File: config.mk
export PLATFORM = ihp-sg13g2
export DESIGN_NAME = instr_encoder
export DESIGN_NICKNAME = d
export VERILOG_FILES = /design/src/rtl/instr_encoder.sv
export SDC_FILE = /design/constraint.sdc
export NUM_CORES = 1
export LEC_CHECK = 0
export ABC_AREA = 1
export BUFFER_PORTS_ARGS = -buffer_cell sg13g2_buf_1
export CAP_MARGIN = 40
export CORE_ASPECT_RATIO = 1.1
export CORE_MARGIN = 25
export CORE_UTILIZATION = 40
export CTS_BUF_LIST = sg13g2_buf_2
export CTS_CLUSTER_DIAMETER = 80
export DETAILED_ROUTE_END_ITERATION = 6
export REMOVE_ABC_BUFFERS = 1
export SETUP_SLACK_MARGIN = 0.5
export SYNTH_ARGS = -nofsm -noshare
export SYNTH_HDL_FRONTEND = slang
export SYNTH_SLANG_ARGS = --single-unit
File: constraint.sdc
create_clock -name clk -period 2.3 [get_ports clk]
set_clock_uncertainty 0.15 [all_clocks]
set_input_delay 0.69 -clock clk [delete_from_list [all_inputs] [get_ports clk]]
set_output_delay 0.69 -clock clk [all_outputs]
set_load 0.05 [all_outputs]
File: src/rtl/instr_encoder.sv
// Instruction ROM loader: packs decoded instruction fields into the 8-bit
// fetch/decode word and streams them into consecutive instruction-memory addresses.
module instr_encoder #(
   parameter logic [15:0] BASE_ADDR = 16'h0000,
   parameter int          DEPTH     = 256
) (
   input  logic        clk,
   input  logic        reset,
   input  logic        start,
   input  logic        in_valid,
   output logic        in_ready,
   input  logic [3:0]  in_opcode,
   input  logic [2:0]  in_ra,
   input  logic [2:0]  in_rb,
   input  logic [2:0]  in_imm,
   input  logic        in_imm_flag,
   output logic        mem_we,
   output logic [15:0] mem_addr,
   output logic [7:0]  mem_wdata,
   output logic        busy,
   output logic        done,
   output logic        overflow,
   output logic        err,
   output logic [15:0] word_count
);

   typedef enum logic [1:0] {IDLE, LOAD, DONE, ERR} state_t;

   typedef enum logic [3:0] {
      OP_LB,  OP_LHB, OP_JMP, OP_STR, OP_LIM, OP_MVB, OP_MVF, OP_ADD,
      OP_SUB, OP_SFT, OP_BNE, OP_BEQ, OP_BLT, OP_INC, OP_HALT, OP_TBA
   } opcode_t;

   localparam logic [16:0] DEPTH_W = 17'(DEPTH);

   state_t      state;
   logic [15:0] ptr;
   logic [7:0]  enc_word;
   logic        enc_legal;
   logic        last_word;

   // NOTE: every signal driven here gets a default first, so no path leaves it unassigned (no latch).
   always_comb begin
      enc_word  = {in_opcode, 4'b0000};
      enc_legal = 1'b1;
      case (opcode_t'(in_opcode))
         OP_JMP, OP_LIM:  enc_word[3:0] = {in_imm, in_imm_flag};
         OP_SFT, OP_INC:  enc_word[3:0] = {in_ra, in_imm_flag};
         OP_HALT, OP_TBA: enc_word[3:0] = 4'b0000;
         default: begin
            // M-form: source must be r0-r3, destination r4-r7; only the low bits are stored.
            enc_word[3:0] = {in_ra[1:0], in_rb[1:0]};
            enc_legal     = !in_ra[2] && in_rb[2];
         end
      endcase
   end

   // Widened compare so DEPTH = 65536 still terminates the load.
   assign last_word = (({1'b0, word_count} + 17'd1) == DEPTH_W);
   assign busy      = in_ready;

   // NOTE: all state updates use non-blocking assignments so every register samples pre-edge values.
   always_ff @(posedge clk) begin
      if (reset) begin
         state      <= IDLE;
         in_ready   <= 1'b0;
         mem_we     <= 1'b0;
         mem_addr   <= BASE_ADDR;
         mem_wdata  <= 8'h00;
         ptr        <= BASE_ADDR;
         word_count <= 16'h0000;
         done       <= 1'b0;
         overflow   <= 1'b0;
         err        <= 1'b0;
      end else begin
         mem_we <= 1'b0;
         case (state)
            LOAD: begin
               if (in_valid) begin
                  if (!enc_legal) begin
                     state    <= ERR;
                     in_ready <= 1'b0;
                     err      <= 1'b1;
                  end else begin
                     mem_we     <= 1'b1;
                     mem_addr   <= ptr;
                     mem_wdata  <= enc_word;
                     ptr        <= ptr + 16'd1;
                     word_count <= word_count + 16'd1;
                     if (opcode_t'(in_opcode) == OP_HALT) begin
                        state    <= DONE;
                        in_ready <= 1'b0;
                        done     <= 1'b1;
                     end else if (last_word) begin
                        state    <= DONE;
                        in_ready <= 1'b0;
                        done     <= 1'b1;
                        overflow <= 1'b1;
                     end
                  end
               end
            end
            default: begin
               if (start) begin
                  state      <= LOAD;
                  in_ready   <= 1'b1;
                  ptr        <= BASE_ADDR;
                  word_count <= 16'h0000;
                  done       <= 1'b0;
                  overflow   <= 1'b0;
                  err        <= 1'b0;
               end
            end
         endcase
      end
   end

endmodule
==> flow_summary_export.csv, run 1 <==
group,metric,value,unit
worst_hold_path,hold_depth,2,
finish,area_growth,30.9,%
timing,min_period,1.85,ns
floorplan,rows,32,
synth,ys_top_cells_by_area,"dfrbpq_1, a21oi_1, nand2_1, nor2_1, o21ai_1",
clock_tree,tritoncts,"done",
global_routing,grt_pass1_wl,16800,microns
global_routing,grt_pass1_vias,2676,
clock_tree,numCtsBuffers,17,
status,violations,"max-fanout violations",
worst_setup_path,reg2reg_depth,16,
floorplan,ios,64,
floorplan,start_util,40.8,%
placed_design,dp.cells,483,
timing,grt_setup_unrepaired,"true",
floorplan,coreArea,13400,sq um
detailed_routing,viasPerCell,5.17,
synth,synth_ff_type,"dfrbpq_1",
finish,stdcell_count,549,
detailed_routing,ant_nets,0,
global_routing,grt_max_degree,17,
worst_hold_path,hold_path_class,"reg2reg",
timing,slew_violations,0,
detailed_routing,first_iter_violations,179,
worst_setup_path,critPathKind,"in2reg",
worst_setup_path,crit_required,2.35,ns
worst_setup_path,crit_top_cell,"buf_1",
clock_tree,clk_path_buf_depth,2,
timing,maxSlewHeadroom,90.2,%
pwr,p_per_area,298,nW/um^2
status,status,"complete, but fails checks",
clock_tree,clock_sinks,63,
worst_setup_path,arrival,1.91,ns
clock_tree,cts_max_level,4,
detailed_routing,routed_wl,11400,microns
placed_design,dp_hpwl,8450,microns
global_routing,track_usage,5.50,%
timing,finalHoldViolations,0,
synth,yosys_warnings,1,
floorplan,die_width,162,microns
global_routing,grt-ovfl-total,0,
synth,synth_top_area_share,56.4,%
detailed_routing,drt_pass1_iterations,4,
detailed_routing,vias,2840,
timing,setup_violations,0,
placed_design,dp_slack,0.0101,ns
finish,final_core_util,53.4,%
detailed_routing,routedWlPerCell,20.7,microns
timing,layout_setup_ws,0.445,ns
floorplan,chipHeight,173,microns
pwr,p_leak,410,nW
synth,synth.most_common_cell,"dfrbpq_1",
timing,finalCritPeriodShare,80.6,%
synth,syn-instance-count,349,
timing,fin_tns_setup,0,ns
finish,n_antenna_cell,0,
detailed_routing,drc,0,
synth,yosysUniqueCellTypes,28,
synth,synth-seq-cells,63,
worst_setup_path,end_kind,"register",
worst_setup_path,cpPeakStageDelay,0.08,ns
finish,layout.nets,568,
timing,worst_pin_slew,0.247,ns
timing,fmax,539,MHz
floorplan,die_area,27900,sq um
worst_setup_path,crit_path_top_delay_cell,"buf_1",
worst_setup_path,path_cells,"buf_8 -> inv_4 -> buf_1 -> buf_1 -> buf_1 -> buf_1 -> buf_1 -> buf_1 -> buf_1 -> buf_1 -> buf_1 -> buf_1 -> buf_1 -> buf_1 -> buf_1 -> buf_1 -> buf_1 -> buf_2 -> a21oi_2",
placed_design,globalplace.congestion,0.482,
synth,synth.cells.most_frequent,"dfrbpq_1, nand2_1, nor2_1",
finish,drive_gt1_share,15.1,%
flow_run,cap_violations,0,
clock_tree,cts-root-buf,"buf_2",
placed_design,io_buffers,63,
synth,ys_seq_area_share,56.4,%
pwr,ir_drop,2.58,mV
worst_setup_path,start_kind,"primary input",
timing,fanout_violations,1,
worst_setup_path,path_max_fanout,4,
synth,syn_area_per_cell,15.7,sq um
clock_tree,clk_latency,0.32,ns
clock_tree,clk_pin_slew,0.05,ns
global_routing,antenna_found_initial,0,
synth,yosysTopAreaCell,"dfrbpq_1",
floorplan,nWellTaps,0,
synth,syn_area,5480,sq um
worst max-delay path, delay by kind of cell:
family | cells | cell delay (ns)
buf+inv | 18 | 1.18
compound gates | 1 | 0.05
kinds of logic after synthesis:
| family | after synthesis | share of synthesized area, % |
|---|---|---|
| compound gates | 79 | 13.7 |
| buf+inv | 54 | 6.00 |
| flops | 63 | 56.4 |
| xor+xnor | 2 | 0.530 |
| simple gates | 150 | 23.3 |
| other cells | 1 | 0.133 |
metal layers:
metal   GRT usage [%]  wire length [microns]  vias to the layer above  part of all wire (%)
Metal1              -                      -                     1531                     -
Metal2           15.8                   6900                     1236                    61
Metal3           7.31                   4140                       73                    36
Metal4              0                    349                        0                   3.1
Metal5              0                      0                        -                     0
sequential cells by signal, indices dropped and copies added, names as in the netlist:
| name | cells |
|---|---|
| overflow | 1 |
| ptr | 16 |
| busy | 1 |
| done | 1 |
| mem_addr | 16 |
| state | 2 |
| mem_wdata | 8 |
| err | 1 |
| mem_we | 1 |
| word_count | 16 |
worst paths after layout:
check                                   end  slack (ns)                  startpoint
setup / recovery  mem_wdata[7]$_SDFFE_PP0P_        0.45                in_opcode[3]
hold / removal     mem_addr[7]$_SDFFE_PP0P_        0.14    mem_addr[7]$_SDFFE_PP0P_
setup reg to reg      state[1]$_SDFFE_PP0P_        0.53  word_count[2]$_SDFFE_PP0P_
hold reg to reg    mem_addr[7]$_SDFFE_PP0P_        0.14    mem_addr[7]$_SDFFE_PP0P_
cell usage in the layout (no fill, tap or decap), drive strengths merged:
cell type  synthesis  layout
buf               13     150
tiehi              1      63
dfrbpq            63      63
nand2             50      50
nor2              46      46
inv               41      42
a21oi             38      38
o21ai             31      31
nor3              26      26
nor2b              9       9
nand3              8       8
a22oi              6       6
and2               5       5
a21o               2       2
a221oi             2       2
xnor2              2       2
nand4              2       2
nand2b             2       2
and3               1       1
nor4               1       1
stage by stage:
step                      hold slack [ns]  area, sq um  total power, mW
after global routing                0.167         7170             2.22
after detailed placement            0.129         6440             1.75
final                               0.143         7170             2.13
after floorplan                     0.118         5830             1.68
after global placement              0.127         6440             1.75
after CTS                           0.144         6680             2.13
area by class of cell:
cell class,instances,area (sq um)
Sequential cell,63,3100
Fill cell,799,6250
Timing Repair Buffer,133,1070
Multi-Input combinational cell,231,2130
Inverter,41,243
Clock buffer,17,154
Clock inverter,1,5.44
Tie cell,63,457
power breakdown:
part | switching (mW) | total, mW | internal [mW]
Sequential | 0.0110 | 1.53 | 1.52
Clock | 0.235 | 0.379 | 0.144
Combinational | 0.159 | 0.228 | 0.0687
repair_timing:
item	CTS	global route
gates resized for setup	8	44
pin swaps	2	17
endpoints found under the hold margin	0	0
cloned	0	0
hold buffers	0	0
setup buffers	7	41
setup endpoints to repair	45	44
Note: power is estimated with default switching activity, not from simulation.
==> run 2, diff against run 1 <==
==> constraint.sdc (replaced) <==
create_clock -name clk -period 1.65 [get_ports clk]
set_clock_uncertainty 0.15 [all_clocks]
set_input_delay 0.495 -clock clk [delete_from_list [all_inputs] [get_ports clk]]
set_output_delay 0.495 -clock clk [all_outputs]
set_load 0.05 [all_outputs]
==> run 2 against run 1 <==
The run ends with max-fanout violations, negative setup slack unresolved. Core utilization rose by 21 points. Count of clock-buffer cells in the layout did not move. Global-route usage rose by 1.6 points. Flip-flop and latch count did not move. Wire length rose by 58%. Clock power rose by 50%. Cell area rose by 40%. Die area did not move. First-iteration DRC count rose by 77%. Hold slack improved by 0.025 ns. Critical path type is now reg2reg.
==> flow_summary_export.csv, run 2 (synthesis gave the netlist of run 1 again) <==
group,metric,value,unit
detailed_routing,first_iter_violations,317,
clock_tree,hold_buffers,0,
clock_tree,clk_pin_slew,0.07,ns
placed_design,dp_hpwl,8870,microns
flow_run,cap_violations,0,
worst_setup_path,end_kind,"register",
finish,area_growth,83.3,%
clock_tree,clk_path_buf_depth,2,
floorplan,chipHeight,173,microns
clock_tree,numCtsBuffers,17,
worst_setup_path,critPathKind,"reg2reg",
floorplan,die_width,162,microns
clock_tree,clk_latency,0.34,ns
floorplan,coreArea,13400,sq um
floorplan,rows,32,
timing,worst_pin_slew,0.256,ns
global_routing,antenna_found_initial,0,
pwr,ir_drop,6.69,mV
detailed_routing,drc,0,
placed_design,io_buffers,63,
worst_setup_path,path_max_fanout,3,
worst_setup_path,crit_buf_inv,2,
timing,slew_violations,0,
detailed_routing,ant_nets,0,
placed_design,dp_slack,-0.323,ns
timing,fin_tns_setup,-3.04,ns
worst_setup_path,start_kind,"register",
detailed_routing,drt_pass1_iterations,5,
finish,final_core_util,74.9,%
global_routing,grt_pass1_vias,3316,
detailed_routing,viasPerCell,5.70,
floorplan,ios,64,
timing,setup_violations,20,
timing,finalHoldViolations,0,
clock_tree,cts-root-buf,"buf_2",
pwr,finalPower,3.33,mW
clock_tree,tritoncts,"done",
pwr,p_leak,331,nW
worst_hold_path,hold_path_class,"reg2reg",
worst_setup_path,path_cells,"nand2_2 -> nor2_2 -> nand2_2 -> nor2_2 -> nand3_1 -> buf_1 -> buf_1 -> nand2_1 -> nand2_1 -> nand2_1 -> nor2_1 -> nand2_1 -> nand2_2 -> nand2_2 -> nand3_1 -> nand2_2 -> nand2_1 -> a21oi_1",
worst_setup_path,cpPeakStageDelay,0.21,ns
finish,layout_commonest_cell,"buf_1",
finish,final_cell_mix,"buf_1, tiehi, buf_8",
timing,fanout_violations,1,
worst_setup_path,arrival,1.98,ns
timing,maxSlewHeadroom,89.8,%
worst_setup_path,crit_path_top_delay_cell,"dfrbpq_2",
status,violations,"max-fanout violations, negative setup slack",
global_routing,use_metal2,21.4,%
pwr,p_per_area,332,nW/um^2
clock_tree,cts_max_level,4,
finish,n_antenna_cell,0,
timing,fmax,517,MHz
global_routing,grt_pass1_wl,21900,microns
finish,stdcell_count,672,
global_routing,grt-ovfl-total,0,
floorplan,start_util,40.8,%
floorplan,nWellTaps,0,
global_routing,grt_max_degree,17,
placed_design,globalplace.congestion,0.484,
floorplan,die_area,27900,sq um
detailed_routing,routedWlPerCell,26.8,microns
timing,min_period,1.93,ns
worst_setup_path,crit_required,1.70,ns
worst_setup_path,crit_family,"simple AND/OR/NAND/NOR gates",
placed_design,dp.cells,537,
finish,reg_top3,"mem_addr x16, ptr x16, word_count x16",
clock_tree,clock_sinks,63,
global_routing,gr-usage-metal3,8.66,%
global_routing,use_metal4,0.267,%
global_routing,grt_busiest_layer,"Metal2",
finish,layout.nets,691,
timing,grt_setup_unrepaired,"true",
detailed_routing,routed_wl,18000,microns
finish,num-fill-cells,491,
detailed_routing,vias,3833,
status,status,"complete, but fails checks",
global_routing,track_usage,7.14,%
finish,drive_gt1_share,42.6,%
timing,finalCritPeriodShare,117,%
timing,layout_setup_ws,-0.283,ns
## run 2: changes by cell type in the layout (fill, tap and decap cells not counted), sizes merged
cell  previous run  this run
buf            150       273
## run 2: layout make-up
type	count	area [sq um]	share of cell area [%]
clock buffers	17	154	1.54
clock inverters	1	5.44	0.0542
inverters	41	272	2.71
multi-input cells	231	2440	24.3
flip-flops and latches	63	3170	31.6
tie cells	63	457	4.55
repair buffers	256	3550	35.3
## run 2: report_power, final
| part | total (mW) | internal, mW | switching (mW) |
|---|---|---|---|
| clock | 0.570 | 0.202 | 0.368 |
| sequential | 2.15 | 2.12 | 0.0245 |
| combinational | 0.615 | 0.307 | 0.307 |
| total | 3.33 | 2.63 | 0.700 |
## run 2: path summary, 6_finish.rpt
kind | start | to | slack (ns) | depth (start not counted)
worst min-delay path | ptr[12]$_SDFFE_PP0P_ | mem_addr[12]$_SDFFE_PP0P_ | 0.17 | 2
worst max-delay path | word_count[1]$_SDFFE_PP0P_ | state[0]$_SDFFE_PP0P_ | -0.28 | 18
worst max register to register | word_count[1]$_SDFFE_PP0P_ | state[0]$_SDFFE_PP0P_ | -0.28 | 18
worst min register to register | ptr[12]$_SDFFE_PP0P_ | mem_addr[12]$_SDFFE_PP0P_ | 0.17 | 2
## run 2: timing repair
action	in CTS	in global routing
setup endpoints to repair	109	109
setup buffers	81	36
pin swaps	36	39
resized for setup	296	90
gates cloned	0	0
## run 2: tightest hold or removal path: cells and delay by family (launching register included)
family | cells | cell delay, ns
DFF | 1 | 0.21
and+or+nand+nor | 1 | 0.04
AOI/OAI and AO/OA | 1 | 0.03
## run 2: layer usage
metal   share of wire, %  vias up  routed length (microns)
Metal2                54     1773                     9800
Metal5             0.039        -                        7
Metal4                13        8                     2270
Metal1                 -     1780                        -
Metal3                33      272                     5940
## run 2: through the flow
step | hold WS (ns) | instance area, sq um
3_3_place_gp | 0.126 | 6870
3_5_place_dp | 0.129 | 6870
4_1_cts | 0.162 | 9190
5_1_grt | 0.178 | 10000
6_report | 0.168 | 10000
2_1_floorplan | 0.118 | 5830
==> run 3, diff against run 2 <==
--- a/config.mk
+++ b/config.mk
@@ -10,12 +10,15 @@
 export CAP_MARGIN = 40
 export CORE_ASPECT_RATIO = 1.1
 export CORE_MARGIN = 25
-export CORE_UTILIZATION = 40
+export CORE_UTILIZATION = 51
 export CTS_BUF_LIST = sg13g2_buf_2
 export CTS_CLUSTER_DIAMETER = 80
 export DETAILED_ROUTE_END_ITERATION = 6
+export MAX_ROUTING_LAYER = Metal4
+export PLACE_DENSITY = 0.79
 export REMOVE_ABC_BUFFERS = 1
 export SETUP_SLACK_MARGIN = 0.5
 export SYNTH_ARGS = -nofsm -noshare
 export SYNTH_HDL_FRONTEND = slang
 export SYNTH_SLANG_ARGS = --single-unit
+export TNS_END_PERCENT = 30
==> run 3 against run 2 <==
The run still ends with max-fanout violations, negative setup slack unresolved. Flip-flop and latch count unchanged. Register-to-register slack worse by 0.19 ns. Hold slack better by 0.0083 ns. Worst setup slack worse by 0.19 ns.
==> flow_summary_export.csv, run 3 (synthesis gave the netlist of run 1 again) <==
group,metric,value,unit
status,status,"complete, but fails checks",
status,violations,"max-fanout violations, negative setup slack",
timing,grt_setup_unrepaired,"true",
detailed_routing,ant_nets,0,
worst_hold_path,hold_depth,2,
worst_setup_path,start_kind,"register",
clock_tree,clk_latency,0.36,ns
timing,fanout_violations,1,
detailed_routing,first_iter_violations,831,
global_routing,antenna_found_initial,0,
finish,area_growth,78.5,%
flow_run,cap_violations,0,
worst_setup_path,reg2reg_depth,15,
detailed_routing,metal3_length,8430,microns
worst_setup_path,r2r-start,"word_count[0]$_SDFFE_PP0P_",
detailed_routing,drt_pass1_iterations,7,
timing,finalCritPeriodShare,129,%
timing,worst_pin_slew,0.272,ns
detailed_routing,routed_wl,24300,microns
worst_hold_path,whs_endpoint,"state[0]$_SDFFE_PP0P_",
detailed_routing,wl_metal4,4990,microns
timing,min_period,2.13,ns
detailed_routing,vias,4456,
finish,num-fill-cells,167,
detailed_routing,metal2Wirelength,10900,microns
pwr,combPwrFrac,18.0,%
global_routing,grt-ovfl-total,0,
finish,reg_top3,"mem_addr x16, ptr x16, word_count x16",
timing,maxSlewHeadroom,89.1,%
worst_setup_path,path_max_fanout,3,
floorplan,die_width,149,microns
floorplan,die_area,23600,sq um
clock_tree,clock_sinks,63,
floorplan,nWellTaps,0,
clock_tree,clk_pin_slew,0.08,ns
finish,drive_gt1_share,44.7,%
placed_design,dp_hpwl,8990,microns
worst_setup_path,critPathKind,"reg2reg",
worst_setup_path,crit_required,1.72,ns
clock_tree,numCtsBuffers,17,
timing,setup_violations,43,
clock_tree,clk_path_buf_depth,2,
worst_setup_path,arrival,2.20,ns
worst_setup_path,rrSetupSlack,-0.48,ns
floorplan,start_util,52.8,%
finish,layout_commonest_cell,"buf_1",
detailed_routing,routedWlPerCell,37.5,microns
pwr,p_sw_share,23.3,%
timing,fmax,471,MHz
finish,final_core_util,94.3,%
floorplan,ios,64,
global_routing,grt_max_degree,17,
pwr,power_frac_seq,63.7,%
timing,whs,0.176,ns
pwr,p_per_area,346,nW/um^2
worst_hold_path,min_from,"state[0]$_SDFFE_PP0P_",
placed_design,io_buffers,63,
timing,slew_violations,0,
timing,layout_setup_ws,-0.475,ns
pwr,net-switching-power,0.789,mW
pwr,pwr-share-clk,18.3,%
worst_setup_path,end_kind,"register",
floorplan,rows,28,
timing,finalHoldViolations,0,
finish,layout.nets,668,
floorplan,coreArea,10400,sq um
worst_hold_path,hold_path_class,"reg2reg",
global_routing,grt_pass1_vias,3744,
pwr,p_int,2.59,mW
clock_tree,cts_max_level,4,
placed_design,globalplace.congestion,0.608,
clock_tree,cts-root-buf,"buf_2",
detailed_routing,drc,0,
finish,n_antenna_cell,0,
detailed_routing,viasPerCell,6.87,
floorplan,chipHeight,159,microns
pwr,ir_drop,5.40,mV
timing,fin_tns_setup,-7.05,ns
global_routing,track_usage,14.5,%
global_routing,grt_pass1_wl,27200,microns
pwr,p_leak,173,nW
clock_tree,tritoncts,"done",
worst_setup_path,r2r_end,"busy$_SDFFE_PP0P_",
finish,final_cell_mix,"buf_1, tiehi, buf_2, buf_8, dfrbpq_2",
==> run 3: cell types whose count changed in the layout (fill, tap and decap cells not counted), moves of 2 or more <==
cell / before / now
inv_2: 8 / 5
a21oi_2: 10 / 16
dfrbpq_1: 18 / 21
a21oi_1: 28 / 22
dfrbpq_2: 45 / 42
buf_2: 51 / 57
inv_4: 1 / 4
buf_8: 59 / 57
buf_1: 144 / 119
buf_16: 17 / 14
==> run 3: power by group through the flow <==
| stage | clock (mW) | combinational [mW] | sequential (mW) |
|---|---|---|---|
| floorplan | 0 | 0.120 | 2.22 |
| global placement | 0 | 0.301 | 2.16 |
| detailed placement | 0 | 0.306 | 2.16 |
| CTS | 0.544 | 0.465 | 2.15 |
| global route | 0.667 | 0.630 | 2.15 |
| finish | 0.619 | 0.609 | 2.15 |
==> run 3: repair_timing <==
action	4_1_cts	5_1_grt
resized for setup	272	108
setup endpoints to repair	109	109
hold buffers	0	0
setup buffers	74	18
pin swaps	57	69
endpoints found under the hold margin	0	0
==> run 3: how the worst max path moves through the flow <==
stage                               start                     endpoint  slack [ns]  cells past startpoint
5_1_grt        word_count[1]$_SDFFE_PP0P_            busy$_SDFFE_PP0P_       -0.53                     19
4_1_cts        word_count[1]$_SDFFE_PP0P_            busy$_SDFFE_PP0P_       -0.04                     14
3_5_place_dp                 in_opcode[1]   word_count[7]$_SDFFE_PP0P_       -0.24                     16
6_report       word_count[0]$_SDFFE_PP0P_            busy$_SDFFE_PP0P_       -0.48                     15
2_1_floorplan                in_opcode[0]          ptr[8]$_SDFFE_PP0P_       -0.47                     16
3_3_place_gp                 in_opcode[1]  word_count[12]$_SDFFE_PP0P_       -0.18                     13
==> run 3: metrics by stage <==
step	std cells	total power, mW	cell area [sq um]	setup slack, ns
after floorplan	398	2.34	5830	-0.474
after global placement	539	2.46	6890	-0.184
after detailed placement	539	2.47	6890	-0.245
after CTS	631	3.16	9000	-0.0370
after global routing	649	3.45	9770	-0.534
final	649	3.38	9770	-0.475
==> run 3: layout make-up <==
cell class                      count  area [sq um]  area share [%]
Tie cell                           63           457            4.68
Multi-Input combinational cell    231          2460            25.2
Timing Repair Buffer              233          3250            33.2
Clock inverter                      1          5.44          0.0557
Sequential cell                    63          3160            32.4
Inverter                           41           283            2.90
Clock buffer                       17           154            1.58
==> run 3: layer usage <==
layer	part of all wire, %	vias up	GRT usage [%]
Metal5	0	-	-
Metal4	21	0	2.15
Metal3	35	603	12.7
Metal2	45	2120	29.2
Metal1	-	1733	-
==> run 3: worst max-delay path, stage by stage, from the launching register on <==
cell and delay (ns):
dfrbpq_2 0.22, nand2_2 0.06, nor2_2 0.12, nand2_2 0.09
nor2_2 0.08, nand3_1 0.19, nor2_2 0.12, nand3_1 0.13
buf_4 0.12, xnor2_1 0.10, nand2_2 0.08, nand2_2 0.06
nand3_1 0.15, nand2_2 0.12, nand2_2 0.09, a21oi_2 0.08
